File: src/rtl/fb_pkg.sv
// Shared frame-buffer constants and reader state encoding.
// Both the burst reader and the frame-buffer writer import this package.
package fb_pkg;
    localparam int FRAME_WIDTH  = 1920;
    localparam int FRAME_HEIGHT = 1080;
    localparam int FRAME_WORDS  = FRAME_WIDTH * FRAME_HEIGHT;
    localparam int ADDR_W       = 27;
    localparam int DATA_W       = 32;

    localparam logic [2:0] ST_IDLE  = 3'd0;
    localparam logic [2:0] ST_CHECK = 3'd1;
    localparam logic [2:0] ST_REQ   = 3'd2;
    localparam logic [2:0] ST_DRAIN = 3'd3;
    localparam logic [2:0] ST_DONE  = 3'd4;
endpackage

File: src/rtl/fb_sync_fifo.sv
// Show-ahead synchronous FIFO with occupancy count.
// A write into a full FIFO is accepted only when a read frees a slot in the same cycle.
module fb_sync_fifo #(
    parameter int WIDTH = 32,
    parameter int DEPTH = 64
) (
    input  logic                         clk,
    input  logic                         rst_n,
    input  logic                         wr_en,
    input  logic [WIDTH-1:0]             wr_data,
    input  logic                         rd_en,
    output logic [WIDTH-1:0]             rd_data,
    output logic                         empty,
    output logic                         full,
    output logic [$clog2(DEPTH):0]       count
);
    localparam int PTR_W = $clog2(DEPTH);
    localparam int CNT_W = PTR_W + 1;

    logic [WIDTH-1:0] mem [DEPTH];
    logic [PTR_W-1:0] wr_ptr_q, wr_ptr_d, rd_ptr_q, rd_ptr_d;
    logic [CNT_W-1:0] count_q, count_d;
    logic             do_wr, do_rd;

    always_comb begin
        do_rd    = rd_en && (count_q != '0);
        do_wr    = wr_en && ((count_q != CNT_W'(DEPTH)) || do_rd);
        // DEPTH is a power of two, so pointer roll-over is the wrap.
        wr_ptr_d = wr_ptr_q + PTR_W'(do_wr);
        rd_ptr_d = rd_ptr_q + PTR_W'(do_rd);
        count_d  = count_q + CNT_W'(do_wr) - CNT_W'(do_rd);
    end

    always_ff @(posedge clk or negedge rst_n) begin
        if (!rst_n) begin
            wr_ptr_q <= '0;
            rd_ptr_q <= '0;
            count_q  <= '0;
        end else begin
            wr_ptr_q <= wr_ptr_d;
            rd_ptr_q <= rd_ptr_d;
            count_q  <= count_d;
        end
    end

    always_ff @(posedge clk) begin
        if (do_wr) mem[wr_ptr_q] <= wr_data;
    end

    assign rd_data = mem[rd_ptr_q];
    assign empty   = (count_q == '0);
    assign full    = (count_q == CNT_W'(DEPTH));
    assign count   = count_q;
endmodule

File: src/rtl/fb_burst_reader.sv
// Reads one frame from DDR in fixed-length Avalon bursts and streams pixels out.
// Bursts are only issued when the FIFO has room for every word already in flight.
module fb_burst_reader #(
    parameter int ADDR_W      = fb_pkg::ADDR_W,
    parameter int DATA_W      = fb_pkg::DATA_W,
    parameter int BURST_LEN   = 8,
    parameter int FIFO_DEPTH  = 64,
    parameter int FRAME_WORDS = fb_pkg::FRAME_WORDS
) (
    input  logic              iCLK,
    input  logic              iRST_n,
    input  logic              iSTART,
    input  logic              local_init_done,
    input  logic              avl_waitrequest_n,
    output logic [ADDR_W-1:0] avl_address,
    output logic              avl_read,
    output logic              avl_burstbegin,
    output logic [3:0]        avl_size,
    input  logic              avl_readdatavalid,
    input  logic [DATA_W-1:0] avl_readdata,
    output logic [23:0]       oPIX_DATA,
    output logic              oPIX_VALID,
    input  logic              iPIX_READY,
    output logic              oBUSY,
    output logic              oFRAME_DONE,
    output logic              oOVERFLOW
);
    import fb_pkg::*;

    localparam int NUM_BURSTS = FRAME_WORDS / BURST_LEN;
    localparam int BIDX_W     = (NUM_BURSTS > 1) ? $clog2(NUM_BURSTS) : 1;
    localparam int CNT_W      = $clog2(FIFO_DEPTH) + 1;

    logic [2:0]        state_q, state_d;
    logic [ADDR_W-1:0] addr_q, addr_d;
    logic [CNT_W-1:0]  outst_q, outst_d;
    logic [BIDX_W-1:0] burst_q, burst_d;
    logic              ovf_q, ovf_d;

    logic [DATA_W-1:0] fifo_rdata;
    logic [CNT_W-1:0]  fifo_count;
    logic              fifo_empty, fifo_full;
    logic              rdv_live, pop, issue;
    logic              unused_hi;

    // Returns still in flight after a reset are ignored until the next frame starts.
    assign rdv_live  = avl_readdatavalid && (state_q != ST_IDLE);
    assign pop       = iPIX_READY && !fifo_empty;
    assign issue     = (state_q == ST_REQ) && avl_waitrequest_n;
    assign unused_hi = ^fifo_rdata[DATA_W-1:24];

    fb_sync_fifo #(
        .WIDTH (DATA_W),
        .DEPTH (FIFO_DEPTH)
    ) u_fifo (
        .clk     (iCLK),
        .rst_n   (iRST_n),
        .wr_en   (rdv_live),
        .wr_data (avl_readdata),
        .rd_en   (iPIX_READY),
        .rd_data (fifo_rdata),
        .empty   (fifo_empty),
        .full    (fifo_full),
        .count   (fifo_count)
    );

    always_comb begin
        state_d = state_q;
        addr_d  = addr_q;
        burst_d = burst_q;
        ovf_d   = ovf_q || (rdv_live && fifo_full && !pop);
        // A stray return with nothing outstanding must not wrap the counter.
        outst_d = outst_q + (issue ? CNT_W'(BURST_LEN) : '0)
                          - ((rdv_live && (outst_q != '0)) ? CNT_W'(1) : '0);
        case (state_q)
            ST_IDLE: begin
                addr_d  = '0;
                burst_d = '0;
                outst_d = '0;
                if (iSTART && local_init_done) state_d = ST_CHECK;
            end
            ST_CHECK: begin
                if (int'(fifo_count) + int'(outst_q) + BURST_LEN <= FIFO_DEPTH)
                    state_d = ST_REQ;
            end
            ST_REQ: begin
                if (issue) begin
                    if (burst_q == BIDX_W'(NUM_BURSTS - 1)) begin
                        state_d = ST_DRAIN;
                    end else begin
                        addr_d  = addr_q + ADDR_W'(BURST_LEN);
                        burst_d = burst_q + BIDX_W'(1);
                        state_d = ST_CHECK;
                    end
                end
            end
            ST_DRAIN: begin
                if ((outst_q == '0) && fifo_empty) state_d = ST_DONE;
            end
            ST_DONE:  state_d = ST_IDLE;
            default:  state_d = ST_IDLE;
        endcase
    end

    always_ff @(posedge iCLK or negedge iRST_n) begin
        if (!iRST_n) begin
            state_q <= ST_IDLE;
            addr_q  <= '0;
            outst_q <= '0;
            burst_q <= '0;
            ovf_q   <= 1'b0;
        end else begin
            state_q <= state_d;
            addr_q  <= addr_d;
            outst_q <= outst_d;
            burst_q <= burst_d;
            ovf_q   <= ovf_d;
        end
    end

    assign avl_read       = (state_q == ST_REQ);
    assign avl_burstbegin = avl_read;
    assign avl_address    = addr_q;
    assign avl_size       = 4'(BURST_LEN);
    assign oPIX_VALID     = !fifo_empty;
    assign oPIX_DATA      = fifo_empty ? 24'd0 : fifo_rdata[23:0];
    assign oBUSY          = (state_q != ST_IDLE);
    assign oFRAME_DONE    = (state_q == ST_DONE);
    assign oOVERFLOW      = ovf_q;
endmodule

File: config.mk
export PLATFORM = asap7
export DESIGN_NAME = fb_burst_reader
export DESIGN_NICKNAME = d
export VERILOG_FILES = /design/src/rtl/fb_pkg.sv /design/src/rtl/fb_sync_fifo.sv /design/src/rtl/fb_burst_reader.sv
export SDC_FILE = /design/constraint.sdc
export NUM_CORES = 1
export LEC_CHECK = 0
export BUFFER_PORTS_ARGS = -buffer_cell BUFx2_ASAP7_75t_R
export CAP_MARGIN = 30
export CORE_MARGIN = 1.2
export CORE_UTILIZATION = 45
export CORNER = TC
export CTS_CLUSTER_DIAMETER = 30
export DETAILED_ROUTE_END_ITERATION = 7
export GPL_TIMING_DRIVEN = 0
export PLACE_DENSITY = 0.74
export SYNTH_ARGS = -nofsm -noshare
export SYNTH_HDL_FRONTEND = slang
export SYNTH_SLANG_ARGS = --single-unit
File: constraint.sdc
# times in ps, capacitances in fF
create_clock -name iCLK -period 770 [get_ports iCLK]
set_input_delay 38.5 -clock iCLK [delete_from_list [all_inputs] [get_ports iCLK]]
set_output_delay 38.5 -clock iCLK [all_outputs]
set_load 0.5 [all_outputs]
File: asap7_excerpts/config.mk
# From asap7/config.mk (excerpt)
# The design's config.mk overrides what is set with ?=.
export DONT_USE_CELLS          = *x1p*_ASAP7* *xp*_ASAP7*
export DONT_USE_CELLS          += SDF* ICG*
export MIN_ROUTING_LAYER       ?= M2
export MIN_CLK_ROUTING_LAYER   ?= M4
export MAX_ROUTING_LAYER       ?= M7
File: asap7_excerpts/tech.lef
# From asap7/lef/asap7_tech_1x_201209.lef (excerpt)
LAYER M1
  TYPE ROUTING ;
  DIRECTION VERTICAL ;
  PITCH 0.036 ;
  WIDTH 0.018 ;
END M1
LAYER M2
  TYPE ROUTING ;
  DIRECTION HORIZONTAL ;
  WIDTH 0.018 ;
  PITCH 0.045 0.036 ;
END M2
LAYER M3
  TYPE ROUTING ;
  DIRECTION VERTICAL ;
  PITCH 0.036 ;
  WIDTH 0.018 ;
END M3
LAYER M4
  TYPE ROUTING ;
  DIRECTION HORIZONTAL ;
  PITCH 0.048 ;
  WIDTH 0.024 ;
END M4
LAYER M5
  TYPE ROUTING ;
  DIRECTION VERTICAL ;
  PITCH 0.048 ;
  WIDTH 0.024 ;
END M5
LAYER M6
  TYPE ROUTING ;
  DIRECTION HORIZONTAL ;
  PITCH 0.064 ;
  WIDTH 0.032 ;
END M6
LAYER M7
  TYPE ROUTING ;
  DIRECTION VERTICAL ;
  PITCH 0.064 ;
  WIDTH 0.032 ;
  TYPE ROUTING ;
  DIRECTION VERTICAL ;
END M7
# From asap7/lef/asap7sc7p5t_28_R_1x_220121a.lef (excerpt)
SITE asap7sc7p5t
  CLASS CORE ;
  SIZE 0.054 BY 0.270 ;
END asap7sc7p5t
File: asap7_excerpts/setRC.tcl
# From asap7/setRC.tcl (excerpt)
# kohm/um and fF/um, for estimates until the routed wires are extracted.
set_layer_rc -layer M2 -resistance 4.62311E-02 -capacitance 1.84542E-01
set_layer_rc -layer M3 -resistance 3.63251E-02 -capacitance 1.53955E-01
set_layer_rc -layer M4 -resistance 2.03083E-02 -capacitance 1.89434E-01
set_layer_rc -layer M5 -resistance 1.93005E-02 -capacitance 1.71593E-01
set_layer_rc -layer M6 -resistance 1.18619E-02 -capacitance 1.76146E-01
set_layer_rc -layer M7 -resistance 1.25311E-02 -capacitance 1.47030E-01
set_wire_rc -signal -resistance 3.23151E-02 -capacitance 1.73323E-01
set_wire_rc -clock -resistance 5.13971E-02 -capacitance 1.44549E-01
File: asap7_excerpts/cells.lib
/* Parts of the Liberty data used for synthesis and timing (excerpt, values as in the source). It
   holds, for a selection of cell families, the type with the most total area after synthesis of run
   1. It also covers part of the worst setup path after synthesis of run 1. Some of that path's arcs
   have their delay table, in full. Where several tables fit an arc's edges, the slowest sets its
   delay; tables that set no delay on this path are left out. Units and nominal conditions, the same
   in each file, are given once. Other cells, attributes and tables are omitted. */
/* asap7/lib/NLDM/asap7sc7p5t_AO_RVT_TT_nldm_211120.lib.gz */
library (asap7sc7p5t_AO_RVT_TT_nldm_211120) {
  delay_model : table_lookup;
  capacitive_load_unit (1,ff);
  leakage_power_unit : "1pW";
  time_unit : "1ps";
  voltage_unit : "1V";
  input_threshold_pct_fall : 50;
  input_threshold_pct_rise : 50;
  nom_temperature : 25;
  nom_voltage : 0.7;
  output_threshold_pct_fall : 50;
  output_threshold_pct_rise : 50;
  slew_lower_threshold_pct_fall : 10;
  slew_lower_threshold_pct_rise : 10;
  slew_upper_threshold_pct_fall : 90;
  slew_upper_threshold_pct_rise : 90;
  operating_conditions (PVT_0P7V_25C) {
    process : 1;
    temperature : 25;
    voltage : 0.7;
  }
  lu_table_template (delay_template_7x7_x1) {
    variable_1 : input_net_transition;
    variable_2 : total_output_net_capacitance;
  }
  cell (AO21x1_ASAP7_75t_R) {
    area : 0.08748;
    leakage_power () {
      value : 121.333;
    }
    pin (Y) {
      direction : output;
      function : "(A1 * A2) + (B)";
    }
    pin (A1) {
      direction : input;
      capacitance : 0.556025;
    }
    pin (A2) {
      direction : input;
      capacitance : 0.57002;
    }
    pin (B) {
      direction : input;
      capacitance : 0.570737;
    }
  }
  cell (AOI21x1_ASAP7_75t_R) {
    area : 0.11664;
    pin (Y) {
      direction : output;
      function : "(!A1 * !B) + (!A2 * !B)";
      timing () {
        related_pin : "B";
        timing_sense : negative_unate;
        timing_type : combinational;
        when : "(A1 * !A2)";
        cell_rise (delay_template_7x7_x1) {
          index_1 ("5, 10, 20, 40, 80, 160, 320");
          index_2 ("0.36, 0.72, 1.44, 2.88, 5.76, 11.52, 23.04");
          values ( \
            "8.80199, 10.2761, 13.1697, 18.8431, 30.0584, 52.3643, 96.8933", \
            "10.3047, 11.7541, 14.7002, 20.4118, 31.6265, 53.9589, 98.4339", \
            "13.0771, 14.8806, 17.9231, 23.5692, 34.8207, 57.2122, 101.641", \
            "16.8376, 19.17, 23.2923, 30.0869, 41.5055, 63.7484, 108.211", \
            "21.7051, 24.8988, 30.3837, 39.5375, 54.1464, 77.5279, 121.396", \
            "28.1571, 32.4026, 39.7459, 52.1511, 71.3536, 102.296, 149.052", \
            "36.7224, 42.3474, 52.0501, 68.4358, 94.4841, 135.466, 197.9" \
          );
        }
      }
    }
    pin (A1) {
      direction : input;
      capacitance : 1.11252;
    }
    pin (A2) {
      direction : input;
      capacitance : 0.963289;
    }
    pin (B) {
      direction : input;
      capacitance : 1.13437;
    }
  }
}
/* asap7/lib/NLDM/asap7sc7p5t_OA_RVT_TT_nldm_211120.lib.gz */
library (asap7sc7p5t_OA_RVT_TT_nldm_211120) {
  cell (OA211x2_ASAP7_75t_R) {
    area : 0.11664;
    leakage_power () {
      value : 158.446;
    }
    pin (Y) {
      direction : output;
      function : "(A1 * B * C) + (A2 * B * C)";
    }
    pin (A1) {
      direction : input;
      capacitance : 0.488092;
    }
    pin (A2) {
      direction : input;
      capacitance : 0.516908;
    }
    pin (B) {
      direction : input;
      capacitance : 0.393812;
    }
    pin (C) {
      direction : input;
      capacitance : 0.404454;
    }
  }
}
/* asap7/lib/NLDM/asap7sc7p5t_SEQ_RVT_TT_nldm_220123.lib */
library (asap7sc7p5t_SEQ_RVT_TT_nldm_220123) {
  cell (DFFHQNx1_ASAP7_75t_R) {
    area : 0.2916;
    leakage_power () {
      value : 229.737;
    }
    pin (QN) {
      direction : output;
      function : "IQN";
    }
    pin (CLK) {
      direction : input;
      capacitance : 0.474736;
    }
    pin (D) {
      direction : input;
      capacitance : 0.558822;
    }
    ff (IQN,IQNN) {
      clocked_on : "CLK";
      next_state : "!D";
    }
  }
}
/* asap7/lib/NLDM/asap7sc7p5t_SIMPLE_RVT_TT_nldm_211120.lib.gz */
library (asap7sc7p5t_SIMPLE_RVT_TT_nldm_211120) {
  lu_table_template (delay_template_7x7_x1) {
    variable_1 : input_net_transition;
    variable_2 : total_output_net_capacitance;
  }
  cell (NAND2x1_ASAP7_75t_R) {
    area : 0.08748;
    leakage_power () {
      value : 91.2355;
    }
    pin (Y) {
      direction : output;
      function : "(!A) + (!B)";
    }
    pin (A) {
      direction : input;
      capacitance : 0.990183;
    }
    pin (B) {
      direction : input;
      capacitance : 0.990331;
    }
  }
  cell (NOR2x1_ASAP7_75t_R) {
    area : 0.08748;
    leakage_power () {
      value : 82.0628;
    }
    pin (Y) {
      direction : output;
      function : "(!A * !B)";
      timing () {
        related_pin : "B";
        timing_sense : negative_unate;
        timing_type : combinational;
        cell_rise (delay_template_7x7_x1) {
          index_1 ("5, 10, 20, 40, 80, 160, 320");
          index_2 ("0.72, 1.44, 2.88, 5.76, 11.52, 23.04, 46.08");
          values ( \
            "8.21993, 11.1629, 16.8677, 28.0452, 50.4656, 95.2178, 184.709", \
            "9.71345, 12.7294, 18.3724, 29.6078, 52.0548, 96.8005, 186.4", \
            "12.2779, 15.8252, 21.623, 32.8967, 55.2697, 99.886, 189.438", \
            "15.6756, 20.4139, 27.8606, 39.4473, 61.8779, 106.531, 195.971", \
            "19.9003, 26.358, 36.3008, 51.8688, 75.5422, 120.47, 208.914", \
            "25.2662, 33.8815, 47.4124, 68.0857, 99.8104, 147.629, 237.408", \
            "31.9081, 43.0836, 61.2083, 89.1961, 132.093, 195.567, 292.277" \
          );
        }
      }
    }
    pin (A) {
      direction : input;
      capacitance : 1.00136;
    }
    pin (B) {
      direction : input;
      capacitance : 1.01718;
    }
  }
}
### Word level (Yosys, flattened, before mapping)

Memory sizes are Yosys's and may differ from the RTL's.
Cells that the tools add are included.

* output and inout port bits: 61
* bits in registers: 75
* memories: 1
* memory bits (writable): 2048
* word-level logic and storage cells: 73

Memory list
* u_fifo.mem: words 64, bits a word 32, rd ports 1, clocked after memory_dff 0, write ports 1, line fb_sync_fifo.sv:20 `logic [WIDTH-1:0] mem [DEPTH];`

* add/sub/neg operators: 10
* order comparisons: 1
* mux-type cells: 18
* equal/unequal tests: 12
* reductions and logical operators: 23

Operators with widths (count)
* $mux 27: 2
* $pmux 27 s2: 1
* $mux 18: 2
* $pmux 18 s2: 1
* $add 27x4->27 const B: 1
* $mux 24: 1
* $add 18x1->18 const B: 1
* $eq 18x18->1 const B: 1
* $logic_not 7->1: 2
* $reduce_bool 7->1: 2
* $sub 7x1->7: 2
* $add 6x1->6: 2
* $mux 3: 4
* $pmux 3 s4: 1
* $logic_and 1x1->1: 10
* $add 8x4->9 const B: 1
* $le 9x7->1 const B: 1
* $add 7x7->8: 1
* $ne 2x2->1 const B: 4
* $add 7x1->7: 1
* $add 7x4->7: 1
* $eq 7x7->1 const B: 1
* $mux 7: 1
* $ne 7x7->1 const B: 1
* 14 further kinds: 19

### Longest topological paths before layout

Gate-level depths: netlist of run 1.

* depth in word-level cells: 6
* gate-level depth with buffers: 12
* depth with buffers taken out: 10

### Modules after synthesis

From an unflattened synthesis of run 1, not the netlist that was laid out.

* cells, all modules: 11113
* area total of the unflattened synthesis: 1436.699 µm²

Modules (own cells, without submodules)
* fb_sync_fifo: area each 1385.858 µm², cells each 10727, instances 1
* fb_burst_reader: area each 50.840 µm², cells each 386, instances 1

### Worst setup path after synthesis of run 1

OpenSTA, ideal clock, no wires.

* path type: register to register
* from: register u_fifo.count_q[1] (netlist: u_fifo.count[1])
* to: register state_q[1]
* library setup time: 27.6 ps
* data required time: 742.4 ps
* clock period less this slack: 407.7 ps
* stages on the path, launching flop included: 11
* path buffers: 1
* data arrival time: 380.1 ps
* slack: 362.3 ps
* cells stage by stage: DFFASRHQNx1 -> BUFx2 -> NOR2x1 -> FAx1 -> NOR3x1 -> AO22x1 -> AO32x1 -> XNOR2x2 -> OA31x2 -> AOI221x1 -> AOI21x1

* longest elaborated chain between the ends: 5

Ends and longest elaborated chain
* start: declaration: line fb_sync_fifo.sv:22 `logic [CNT_W-1:0] count_q, count_d;`
* start signal: assignment: line fb_sync_fifo.sv:42 `count_q <= count_d;`
* $add 7x7->8: line fb_burst_reader.sv:83 `if (int'(fifo_count) + int'(outst_q) + BURST_LEN <= FIFO_DEPTH)`
* $add 8x4->9: line fb_burst_reader.sv:83
* $le 9x7->1: line fb_burst_reader.sv:83
* $ne 2x2->1 (no line)
* $reduce_and 4->1 (no line) *
* end signal: assignment: line fb_burst_reader.sv:113 `state_q <= state_d;`
* end: declaration: line fb_burst_reader.sv:34 `logic [2:0] state_q, state_d;`

Every way passes the cells marked *; elsewhere a longest branch is shown, timed or not.
A chain may end at the register's enable or synchronous reset.

### Worst setup path in the final report of run 1

* from: register u_fifo.rd_ptr_q[0]
* to: output port oPIX_DATA[0]

* longest elaborated chain between the ends: 2

Ends and longest elaborated chain
* start: declaration: line fb_sync_fifo.sv:21 `logic [PTR_W-1:0] wr_ptr_q, wr_ptr_d, rd_ptr_q, rd_ptr_d;`
* start signal: assignment: line fb_sync_fifo.sv:41 `rd_ptr_q <= rd_ptr_d;`
* $mem_v2 64x32
* $mux 24: line fb_burst_reader.sv:126 `assign oPIX_DATA = fifo_empty ? 24'd0 : fifo_rdata[23:0];`
* end: declaration: line fb_burst_reader.sv:21 `output logic [23:0] oPIX_DATA,`

No other way between the ends.

### The excerpt's cells in the synthesized netlist of run 1

Cells by type
* DFFHQNx1: count 1536, total area 447.898 µm²
* AO21x1: count 1571, total area 137.431 µm²
* NOR2x1: count 1549, total area 135.507 µm²
* OA211x2: count 767, total area 89.463 µm²
* NAND2x1: count 788, total area 68.934 µm²
* AOI21x1: count 10, total area 1.166 µm²
* other types (40): count 2810, total area 231.195 µm²
* total: count 9031, total area 1111.594 µm²

### Slew, load and delay along the worst setup path after synthesis of run 1

OpenSTA, ideal clock, no wires.

* path type: register to register
* clock arrival at the launching flip-flop: 0.0 ps

Arcs
* DFFASRHQNx1: pins CLK to QN, transitions rise to fall, input transition 0.0 ps, fanout 2, load capacitance 2.36 fF, arc delay 62.2 ps, arrival at the output 62.2 ps
* BUFx2: pins A to Y, transitions fall to fall, input transition 34.4 ps, fanout 8, load capacitance 5.41 fF, arc delay 36.2 ps, arrival at the output 98.4 ps
* NOR2x1: pins B to Y, transitions fall to rise, input transition 23.0 ps, fanout 3, load capacitance 2.86 fF, arc delay 22.5 ps, arrival at the output 120.9 ps
* FAx1: pins CI to SN, transitions rise to rise, input transition 33.8 ps, fanout 2, load capacitance 2.61 fF, arc delay 76.8 ps, arrival at the output 197.7 ps
* NOR3x1: pins A to Y, transitions rise to fall, input transition 83.2 ps, fanout 2, load capacitance 0.95 fF, arc delay 24.6 ps, arrival at the output 222.4 ps
* AO22x1: pins B2 to Y, transitions fall to fall, input transition 25.1 ps, fanout 1, load capacitance 0.50 fF, arc delay 29.0 ps, arrival at the output 251.4 ps
* AO32x1: pins A1 to Y, transitions fall to fall, input transition 10.2 ps, fanout 2, load capacitance 1.99 fF, arc delay 33.5 ps, arrival at the output 284.9 ps
* XNOR2x2: pins A to Y, transitions fall to rise, input transition 20.1 ps, fanout 1, load capacitance 0.50 fF, arc delay 30.7 ps, arrival at the output 315.6 ps
* OA31x2: pins B1 to Y, transitions rise to rise, input transition 8.8 ps, fanout 1, load capacitance 0.83 fF, arc delay 27.3 ps, arrival at the output 342.8 ps
* AOI221x1: pins B2 to Y, transitions rise to fall, input transition 11.0 ps, fanout 2, load capacitance 1.70 fF, arc delay 20.2 ps, arrival at the output 363.1 ps
* AOI21x1: pins B to Y, transitions fall to rise, input transition 34.8 ps, fanout 1, load capacitance 0.56 fF, arc delay 17.1 ps, arrival at the output 380.1 ps

* data arrival time: 380.1 ps
* data required time: 742.4 ps
* slack: 362.3 ps

==> summary.txt, run 1 <==
Status
  • Status: complete, no violations

Setup path
  • Signal arrival time at the worst endpoint: 653 ps
  • Startpoint of the worst setup timing path: u_fifo.rd_ptr_q[0]$_DFF_PN0_
  • Reg-to-reg endpoint: u_fifo.mem[58][12]$_DFFE_PP_
  • Reg-to-reg startpoint: state_q[1]$_DFFE_PN0P_
  • Maximum fanout along the worst path: 10
  • Kind of critical path: flop to output pin
  • Data required time of the critical path: 732 ps
  • FF-to-FF path depth: 9
  • Worst setup EP type: output pin
  • Minimum setup slack among reg-to-reg paths: 260 ps
  • Critical path launch point type: flop

Routing
  • Post-route DRC: 0
  • First-iteration detailed-routing DRC count: 3,374
  • M4 Routed Length: 10.56 mm
  • Routed vias/inst: 9.504
  • Routed wire length per instance: 4.599 um
  • Count of vias placed by the detailed router: 93,713
  • DRT antenna net count: 0
  • Wire length reported by the detailed router: 45.35 mm
  • Routed length on M3: 18.39 mm
  • M2 layer wirelength in the final routing: 11.81 mm
  • First-pass iteration count of the detailed router: 8

Placement
  • Detailed placer's ending HPWL: 32.94 mm
  • Global placer's final weighted congestion: 0.8094
  • Port buffer count: 60
  • Placement Cell Area: 0.001134 mm^2
  • Placed cells: 9,629

Global route
  • Wire length of the first global-routing pass: 58.42 mm
  • Total track usage: 19.04%
  • Total global routing overflow: 0
  • Maximum number of pins on one net before global-route repair: 25
  • Number of global-route vias before repair: 74,916

CTS
  • Setup fix buffers added after clock tree synthesis: 0
  • TritonCTS clock tree: built
  • Clock buffers created by TritonCTS: 87
  • Clock-pin slew on the worst setup and hold paths: 17 ps
  • H-tree depth reported by CTS: 3
  • Clock buffer depth: 3
  • Cts repair resizes: 0
  • Hold Buf Count CTS: 68
  • Root Driver: BUFx16f_ASAP7_75t_R
  • Clock insertion delay at the later pin of the skew report: 113 ps
  • Count of clock tree sinks: 1,608

Yosys
  • Area share of fa/ha/maj cells after synthesis: 0.06033%
  • Synthesized area per cell: 0.1231 um^2
  • XOR/XNOR share of the synthesized area: 0.7227%
  • Cell type with the largest total area after synthesis: DFFHQNx1_ASAP7_75t_R
  • Area share of the largest cell type after synthesis: 40.29%
  • Cells taking the most area after synthesis: DFFHQNx1_ASAP7_75t_R, AO21x1_ASAP7_75t_R, NOR2x1_ASAP7_75t_R, OA211x2_ASAP7_75t_R, NAND2x1_ASAP7_75t_R
  • List of most frequent post-synthesis cells: AO21x1_ASAP7_75t_R, NOR2x1_ASAP7_75t_R, DFFHQNx1_ASAP7_75t_R
  • Yosys reg bits: 1,608
  • Post-synthesis sequential area ratio: 42.75%
  • Most frequently used cell type in the post-synthesis netlist: AO21x1_ASAP7_75t_R
  • Main combinational cell family by area after synthesis: simple AND/OR/NAND/NOR gates
  • Synthesized-area fraction occupied by ao, oa, aoi and oai cells: 21.66%
  • Synth Cell Area: 0.001112 mm^2
  • Share of flip-flops with an asynchronous set or reset: 4.478%
  • Number of unique standard cell types used by synthesis: 46
  • Share of synthesized cell area in and, or, nand and nor gates: 25.64%
  • Synth Instances: 9,031
  • Warnings, synthesis: 1
  • Most instantiated flip-flop cell in the synthesis netlist: DFFHQNx1_ASAP7_75t_R

STA
  • Portion of the clock cycle consumed by the worst path in the final layout: 89.84%
  • Slew at the pin closest to its max-slew limit: 162.3 ps
  • Relative slew margins: 49.28%
  • Setup repair after global routing missed its margin: false
  • Final Skew: 18.34 ps
  • Setup-violating endpoint count in the final report: 0
  • Minimum period implied by the final worst setup slack: 691.8 ps
  • Maximum achievable frequency: 1.446 GHz
  • Total count of hold-check failures in the final report: 0
  • Aggregate negative setup slack: 0 ps
  • Pins over their slew limit: 0

Worst hold path
  • Hold path depth: 6
  • Worst-case hold path end point: burst_q[5]$_DFFE_PN0P_
  • Kind of path behind the tightest hold check: input pin to flop
  • Beginning of the worst hold path: avl_waitrequest_n

Final layout
  • Final cell area excluding filler cells: 0.001187 mm^2
  • Fraction of layout instances using a drive strength above 1: 23.13%
  • Nets@finish: 9,369
  • Cell Count, Final, Fillers Out: 9,860
  • Final core utilization: 48.43%
  • Total of fill cells in the finished design: 11,725
  • Area growth syn-to-layout: 6.826%
  • Antenna fix cells: 0

Power and ir drop
  • Total power density per cell area: 11,480 mW/mm^2
  • Power, Total: 13,630 uW
  • Standby leakage power: 1.027 uW
  • VDD IR max: 4.432 mV

Floorplan
  • Placeable Area: 0.002452 mm^2
  • Ports: 100
  • Chip Height: 52.10 um
  • Die area: 0.002715 mm^2
  • Starting Density: 45.33%
  • Cell row count: 183
  • Horiz. Die Dim: 52.10 um

Job
  • Number of maximum-capacitance violations: 0
## worst max-delay path, cell delays in order, from the launching register on
cell and delay (ps):
DFFASRHQNx1_ASAP7_75t_R 107, INVx1_ASAP7_75t_R 58, BUFx2_ASAP7_75t_R 54, BUFx2_ASAP7_75t_R 56
OA211x2_ASAP7_75t_R 64, OR3x1_ASAP7_75t_R 30, AND3x1_ASAP7_75t_R 35, OR3x1_ASAP7_75t_R 39
AND3x1_ASAP7_75t_R 19, OA21x2_ASAP7_75t_R 32, BUFx2_ASAP7_75t_R 24
## logic make-up after synthesis
kind of cell,Yosys count
DFF,1608
buffers and inverters,1674
adders and majority gates,4
AOI/OAI and AO/OA,2458
and+or+nand+nor,3235
other,2
xor gates and xnor gates,50
## worst max-delay path by stage
| stage | to | depth (start not counted) |
|---|---|---|
| 5_1_grt | oPIX_DATA[23] | 10 |
| 4_1_cts | oPIX_DATA[23] | 10 |
| 6_report | oPIX_DATA[0] | 10 |
| 2_1_floorplan | state_q[1]$_DFFE_PN0P_ | 10 |
| 3_3_place_gp | oPIX_DATA[23] | 10 |
| 3_5_place_dp | oPIX_DATA[23] | 10 |
## layout make-up
class	instances	area, um^2	area share, %
multi-input cells	5747	534.4	45.00
flip-flops and latches	1608	475.2	40.02
plain buffers	870	66.75	5.621
inverters	804	35.17	2.962
clock inverters	20	3.251	0.2738
clock buffers	143	45.66	3.846
well taps	458	13.36	1.125
tie cells	79	3.455	0.2910
repair buffers	131	10.24	0.8619
## cells in the final DEF (no fill, tap or decap), types with 72 or more instances in the layout
master and count:
AND3x1_ASAP7_75t_R 239, AO21x1_ASAP7_75t_R 1571, BUFx2_ASAP7_75t_R 864, BUFx24_ASAP7_75t_R 83
BUFx3_ASAP7_75t_R 127, DFFASRHQNx1_ASAP7_75t_R 72, DFFHQNx1_ASAP7_75t_R 1536, INVx1_ASAP7_75t_R 804
NAND2x1_ASAP7_75t_R 788, NOR2x1_ASAP7_75t_R 1549, OA211x2_ASAP7_75t_R 767, OA21x2_ASAP7_75t_R 74
OR3x1_ASAP7_75t_R 504, TIEHIx1_ASAP7_75t_R 73
## per-stage QoR
stage / setup slack, ps / hold WS [ps]
2_1_floorplan: 362.3 / 17.34
3_3_place_gp: 234.8 / 64.95
3_5_place_dp: 237.0 / 48.18
4_1_cts: 107.0 / 0.2352
5_1_grt: 98.59 / 12.43
6_report: 78.23 / 20.87
## report_power, final
group	leakage [uW]	internal, uW	total [uW]	switching, uW
clock	0.0755	1320	2260	940
combinational	0.603	2890	6470	3580
sequential	0.348	4150	4900	748
total	1.03	8360	13600	5270
## sequential cells by signal, summed over array words and instances, names as in the netlist
name	flops
u_fifo.count	7
state_q	3
burst_q	18
avl_address	24
u_fifo.rd_ptr_q	6
outst_q	7
oOVERFLOW	1
u_fifo.wr_ptr_q	6
u_fifo.mem	1536
## per-layer routing
| metal | up-vias | GRT usage, % | part of all wire (%) |
|---|---|---|---|
| M5 | 570 | 9.785 | 8.7 |
| M6 | 32 | 0.3674 | 1.3 |
| M4 | 2412 | 15.40 | 23 |
| M7 | - | 0.08500 | 0.11 |
| M1 | 30086 | - | - |
| M2 | 48948 | 36.47 | 26 |
| M3 | 11665 | 33.25 | 41 |
Power figures use the tool's default switching activity.
==> inputs of run 2 (changes only) <==
--- a/config.mk
+++ b/config.mk
@@ -13,7 +13,6 @@
 export CTS_CLUSTER_DIAMETER = 30
 export DETAILED_ROUTE_END_ITERATION = 7
 export GPL_TIMING_DRIVEN = 0
-export PLACE_DENSITY = 0.74
 export SYNTH_ARGS = -nofsm -noshare
 export SYNTH_HDL_FRONTEND = slang
 export SYNTH_SLANG_ARGS = --single-unit
==> summary.txt, run 2 (synthesized netlist as in run 1, its figures left out) <==
Status
  • Status: complete, no violations

Floorplan
  • Cell row count: 183
  • Chip Height: 52.10 um
  • Die area: 0.002715 mm^2
  • Starting Density: 45.33%
  • Horiz. Die Dim: 52.10 um
  • Placeable Area: 0.002452 mm^2
  • Ports: 100

Final layout
  • Final core utilization: 48.49%
  • Area growth syn-to-layout: 6.969%
  • Register ranked first by flip-flop count: u_fifo.mem
  • Antenna fix cells: 0
  • Flip-flop count of the largest register, all copies and words added: 1,536
  • Fraction of layout instances using a drive strength above 1: 23.10%
  • Cell Count, Final, Fillers Out: 9,856
  • Total of fill cells in the finished design: 12,820
  • Nets@finish: 9,369
  • Leading cell types in the layout, fill and taps excluded: AO21x1_ASAP7_75t_R, NOR2x1_ASAP7_75t_R, DFFHQNx1_ASAP7_75t_R
  • Most common cell after layout, fill and taps aside: AO21x1_ASAP7_75t_R

CTS
  • Hold Buf Count CTS: 65
  • Clock-pin slew on the worst setup and hold paths: 27 ps
  • H-tree depth reported by CTS: 3
  • Clock buffer depth: 3
  • Count of clock tree sinks: 1,608
  • Root Driver: BUFx16f_ASAP7_75t_R
  • Setup fix buffers added after clock tree synthesis: 0
  • Clock buffers created by TritonCTS: 91
  • Clock insertion delay at the later pin of the skew report: 112 ps
  • Cts repair resizes: 0
  • TritonCTS clock tree: built

Global route
  • Wire length of the first global-routing pass: 61.28 mm
  • Maximum number of pins on one net before global-route repair: 29
  • Total global routing overflow: 0
  • Total track usage: 20.40%
  • Number of global-route vias before repair: 72,690

Placement
  • Port buffer count: 60
  • Detailed placer's ending HPWL: 35.46 mm
  • Global placer's final weighted congestion: 0.7916
  • Placed cells: 9,628

Setup path
  • Maximum fanout along the worst path: 10
  • Signal arrival time at the worst endpoint: 672 ps
  • Startpoint of the worst setup timing path: u_fifo.rd_ptr_q[0]$_DFF_PN0_
  • Worst setup EP type: output pin
  • Critical path launch point type: flop
  • Data required time of the critical path: 732 ps
  • Kind of critical path: flop to output pin
  • Reg-to-reg startpoint: state_q[1]$_DFFE_PN0P_

Power and ir drop
  • Power spent charging and discharging nets: 5340 uW
  • Total power density per cell area: 11,600 mW/mm^2
  • Gate power share: 47.5%
  • Flop pwr share: 35.5%
  • Power share of the clock group: 17.0%
  • Power, Total: 13,790 uW
  • Int Pwr: 8451 uW
  • Switching power as a share of total power: 38.72%
  • VDD IR max: 4.231 mV
  • Standby leakage power: 1.030 uW

STA
  • Portion of the clock cycle consumed by the worst path in the final layout: 92.25%
  • Total count of hold-check failures in the final report: 0
  • Maximum achievable frequency: 1.408 GHz
  • Final Skew: 14.24 ps
  • Pins over their slew limit: 0
  • Slew at the pin closest to its max-slew limit: 174.8 ps
  • Aggregate negative setup slack: 0 ps
  • Setup-violating endpoint count in the final report: 0
  • Minimum period implied by the final worst setup slack: 710.3 ps
  • Setup repair after global routing missed its margin: false
  • Relative slew margins: 45.38%

Job
  • Number of maximum-capacitance violations: 0

Routing
  • Routed vias/inst: 9.556
  • Post-route DRC: 0
  • DRT antenna net count: 0
  • First-pass iteration count of the detailed router: 6
  • Routed wire length per instance: 4.929 um
  • Count of vias placed by the detailed router: 94,184
  • First-iteration detailed-routing DRC count: 2,864
  • Wire length reported by the detailed router: 48.58 mm

Worst hold path
  • Kind of path behind the tightest hold check: input pin to flop
  • Beginning of the worst hold path: iPIX_READY
run 2: cell count changes in the layout (fill, tap and decap cells not counted), sizes merged:
| cell | change |
|---|---|
| BUF | -1 |
| INV | -1 |
| CKINVDC | -2 |
run 2: through the flow:
step | hold WS (ps) | worst slack, ps | area (um^2)
after floorplan | 17.34 | 362.3 | 1115
after global placement | 64.86 | 206.6 | 1133
final | 15.55 | 59.70 | 1189
after CTS | 0.2195 | 75.63 | 1189
after detailed placement | 46.68 | 207.9 | 1133
after global routing | 10.27 | 70.46 | 1189
run 2: layout make-up:
cell class | count | area, um^2 | area share [%]
buffer | 870 | 66.75 | 5.613
clock buffer | 146 | 48.55 | 4.083
clock inverter | 17 | 2.420 | 0.2035
inverter | 804 | 35.17 | 2.958
multi-input combinational | 5747 | 534.4 | 44.94
sequential | 1608 | 475.2 | 39.96
tap | 458 | 13.36 | 1.123
tie | 79 | 3.455 | 0.2906
timing repair buffer | 127 | 9.769 | 0.8215
run 2: power by group through the flow:
stage / registers (uW) / clock network (uW) / logic, uW
floorplan: 4870 / 0 / 4580
global placement: 4960 / 0 / 6190
detailed placement: 4970 / 0 / 6220
CTS: 4890 / 2330 / 6250
global route: 4930 / 2400 / 6520
finish: 4890 / 2350 / 6550
run 2: final timing paths:
path                                                 to  slack (ps)  cells after the start
setup / recovery                           oPIX_DATA[7]          60                     10
hold / removal             u_fifo.rd_ptr_q[0]$_DFF_PN0_          16                      4
setup reg to reg            u_fifo.mem[1][16]$_DFFE_PP_         250                     10
hold reg to reg            u_fifo.mem[22][17]$_DFFE_PP_          66                      2
max in group asynchronous  u_fifo.rd_ptr_q[4]$_DFF_PN0_         625                      8
min in group asynchronous        burst_q[0]$_DFFE_PN0P_          17                      6
run 2: metal layers:
layer	up-vias	track usage (%)	routed length [um]
M1	30082	-	-
M2	51555	41.88	14790
M3	10714	36.87	20470
M4	1633	14.72	9943
M5	197	7.924	3167
M6	3	0	200
M7	-	0	3
run 2: critical path, cell delays in order, from the launching register on:
cell	delay, ps
DFFASRHQNx1_ASAP7_75t_R	107
INVx1_ASAP7_75t_R	60
BUFx2_ASAP7_75t_R	57
BUFx2_ASAP7_75t_R	59
OA211x2_ASAP7_75t_R	62
OR3x1_ASAP7_75t_R	31
AND3x1_ASAP7_75t_R	33
OR3x1_ASAP7_75t_R	36
AND3x1_ASAP7_75t_R	18
OA21x2_ASAP7_75t_R	34
BUFx2_ASAP7_75t_R	26
==> inputs of run 3 (changes only) <==
--- a/config.mk
+++ b/config.mk
@@ -6,7 +6,7 @@
 export NUM_CORES = 1
 export LEC_CHECK = 0
 export BUFFER_PORTS_ARGS = -buffer_cell BUFx2_ASAP7_75t_R
-export CAP_MARGIN = 30
+export CAP_MARGIN = 15
 export CORE_MARGIN = 1.2
 export CORE_UTILIZATION = 45
 export CORNER = TC
==> constraint.sdc (replaced) <==
# times in ps, capacitances in fF
create_clock -name iCLK -period 810 [get_ports iCLK]
set_input_delay 40.5 -clock iCLK [delete_from_list [all_inputs] [get_ports iCLK]]
set_output_delay 40.5 -clock iCLK [all_outputs]
set_load 0.5 [all_outputs]
==> summary.txt, run 3 (synthesized netlist as in run 1, its figures left out) <==
STA
  • Total count of hold-check failures in the final report: 0
  • Final Skew: 12.14 ps
  • Setup-violating endpoint count in the final report: 0
  • Slew at the pin closest to its max-slew limit: 182.8 ps
  • Maximum achievable frequency: 1.422 GHz
  • Relative slew margins: 42.87%
  • Minimum period implied by the final worst setup slack: 703.5 ps
  • Pins over their slew limit: 0
  • Setup repair after global routing missed its margin: false
  • Portion of the clock cycle consumed by the worst path in the final layout: 86.85%
  • Aggregate negative setup slack: 0 ps

CTS
  • H-tree depth reported by CTS: 3
  • Clock-pin slew on the worst setup and hold paths: 24 ps
  • TritonCTS clock tree: built
  • Count of clock tree sinks: 1,608
  • Clock buffers created by TritonCTS: 91
  • Clock buffer depth: 3
  • Clock insertion delay at the later pin of the skew report: 109 ps
  • Root Driver: BUFx16f_ASAP7_75t_R
  • Cts repair resizes: 0

Final layout
  • Multi-input logic area: 534.4 um^2
  • FF/Latch Area: 475.2 um^2
  • Final core utilization: 48.47%
  • Fraction of layout instances using a drive strength above 1: 23.03%
  • Antenna fix cells: 0
  • Most common cell after layout, fill and taps aside: AO21x1_ASAP7_75t_R
  • Area growth syn-to-layout: 6.910%
  • Cell Count, Final, Fillers Out: 9,847
  • Final cell area excluding filler cells: 0.001188 mm^2
  • Register ranked first by flip-flop count: u_fifo.mem
  • Leading cell types in the layout, fill and taps excluded: AO21x1_ASAP7_75t_R, NOR2x1_ASAP7_75t_R, DFFHQNx1_ASAP7_75t_R
  • Nets@finish: 9,360
  • Total of fill cells in the finished design: 12,812
  • Flip-flop count of the largest register, all copies and words added: 1,536

Floorplan
  • Chip Height: 52.10 um
  • Ports: 100
  • Die area: 0.002715 mm^2
  • Starting Density: 45.33%
  • Horiz. Die Dim: 52.10 um
  • Cell row count: 183
  • Placeable Area: 0.002452 mm^2

Setup path
  • Kind of critical path: flop to output pin
  • Startpoint of the worst setup timing path: u_fifo.rd_ptr_q[0]$_DFF_PN0_
  • Signal arrival time at the worst endpoint: 663 ps
  • Worst setup path endpoint: oPIX_DATA[23]
  • Critical path launch point type: flop
  • FF-to-FF path depth: 10
  • Maximum fanout along the worst path: 10
  • Reg-to-reg endpoint: u_fifo.mem[1][16]$_DFFE_PP_
  • Reg-to-reg startpoint: state_q[1]$_DFFE_PN0P_
  • Worst setup EP type: output pin
  • Data required time of the critical path: 770 ps
  • Minimum setup slack among reg-to-reg paths: 291 ps

Job
  • Number of maximum-capacitance violations: 0

Status
  • Status: complete, no violations

Global route
  • Maximum number of pins on one net before global-route repair: 29
  • Wire length of the first global-routing pass: 61.16 mm
  • Total global routing overflow: 0
  • Number of global-route vias before repair: 72,673
  • Total track usage: 20.36%

Routing
  • Post-route DRC: 0
  • Wire length reported by the detailed router: 48.48 mm
  • M2 layer wirelength in the final routing: 14.79 mm
  • DRT antenna net count: 0
  • First-iteration detailed-routing DRC count: 2,992
  • Routed wire length per instance: 4.924 um
  • First-pass iteration count of the detailed router: 5
  • Routed vias/inst: 9.518
  • Count of vias placed by the detailed router: 93,724
  • Routed length on M3: 20.35 mm
  • M4 Routed Length: 9.782 mm

Placement
  • Global placer's final weighted congestion: 0.7916
  • Port buffer count: 60
  • Placed cells: 9,628
  • Placement Cell Area: 0.001133 mm^2
  • Detailed placer's ending HPWL: 35.46 mm

Worst hold path
  • Kind of path behind the tightest hold check: input pin to flop
  • Hold path depth: 3

Power and ir drop
  • Total power density per cell area: 11,030 mW/mm^2
  • VDD IR max: 4.024 mV
  • Standby leakage power: 1.030 uW
-- run 3: routing by layer --
layer	vias to the layer above	global-route usage, %	part of all wire [%]
M5	252	8.105	6.8
M2	51511	41.74	31
M6	8	0	0.54
M3	10259	36.71	42
M4	1630	14.66	20
M7	-	0	0.017
M1	30064	-	-
-- run 3: worst max-delay path, stage by stage, from the launching register on --
cell and delay (ps):
DFFASRHQNx1_ASAP7_75t_R 106, INVx1_ASAP7_75t_R 60, BUFx2_ASAP7_75t_R 57, BUFx2_ASAP7_75t_R 57, OA211x2_ASAP7_75t_R 62, OR3x1_ASAP7_75t_R 31
AND3x1_ASAP7_75t_R 36, OR3x1_ASAP7_75t_R 37, AND3x1_ASAP7_75t_R 17, OA21x2_ASAP7_75t_R 32, BUFx2_ASAP7_75t_R 24
-- run 3: timing repair --
action,in CTS,in global routing
hold buffers,56,0
setup buffers,0,0
endpoints found under the setup margin,0,0
endpoints found under the hold margin,165,0
-- run 3: area by class of cell --
cell class,count,area share [%]
Multi-Input combinational cell,5747,44.97
Tie cell,79,0.2908
Clock buffer,146,4.085
Inverter,804,2.959
Tap cell,458,1.124
Sequential cell,1608,39.99
Clock inverter,17,0.2037
Buffer,870,5.617
Timing Repair Buffer,118,0.7668
-- run 3: power by group --
group / switching, uW / internal, uW / total, uW
Sequential: 705 / 3950 / 4650
Combinational: 3470 / 2750 / 6220
Clock: 897 / 1340 / 2240
-- run 3: through the flow --
stage / hold WS [ps] / worst slack, ps / power (uW)
floorplan: 19.34 / 402.3 / 8984
CTS: 0.4193 / 113.6 / 12800
detailed placement: 48.68 / 245.9 / 10630
global route: 11.54 / 107.2 / 13160
finish: 13.11 / 106.5 / 13110
global placement: 64.86 / 244.6 / 10600
-- run 3: how the worst min path moves through the flow --
stage                           startpoint                           to  slack, ps
4_1_cts                   avl_readdata[22]  u_fifo.mem[3][22]$_DFFE_PP_        0.4
5_1_grt                   avl_readdata[22]  u_fifo.mem[3][22]$_DFFE_PP_         12
2_1_floorplan                       iRST_n  avl_address[10]$_DFFE_PN0P_         19
6_report                  avl_readdata[22]  u_fifo.mem[3][22]$_DFFE_PP_         13
3_3_place_gp   u_fifo.mem[46][6]$_DFFE_PP_  u_fifo.mem[46][6]$_DFFE_PP_         65
3_5_place_dp                        iRST_n       burst_q[0]$_DFFE_PN0P_         49
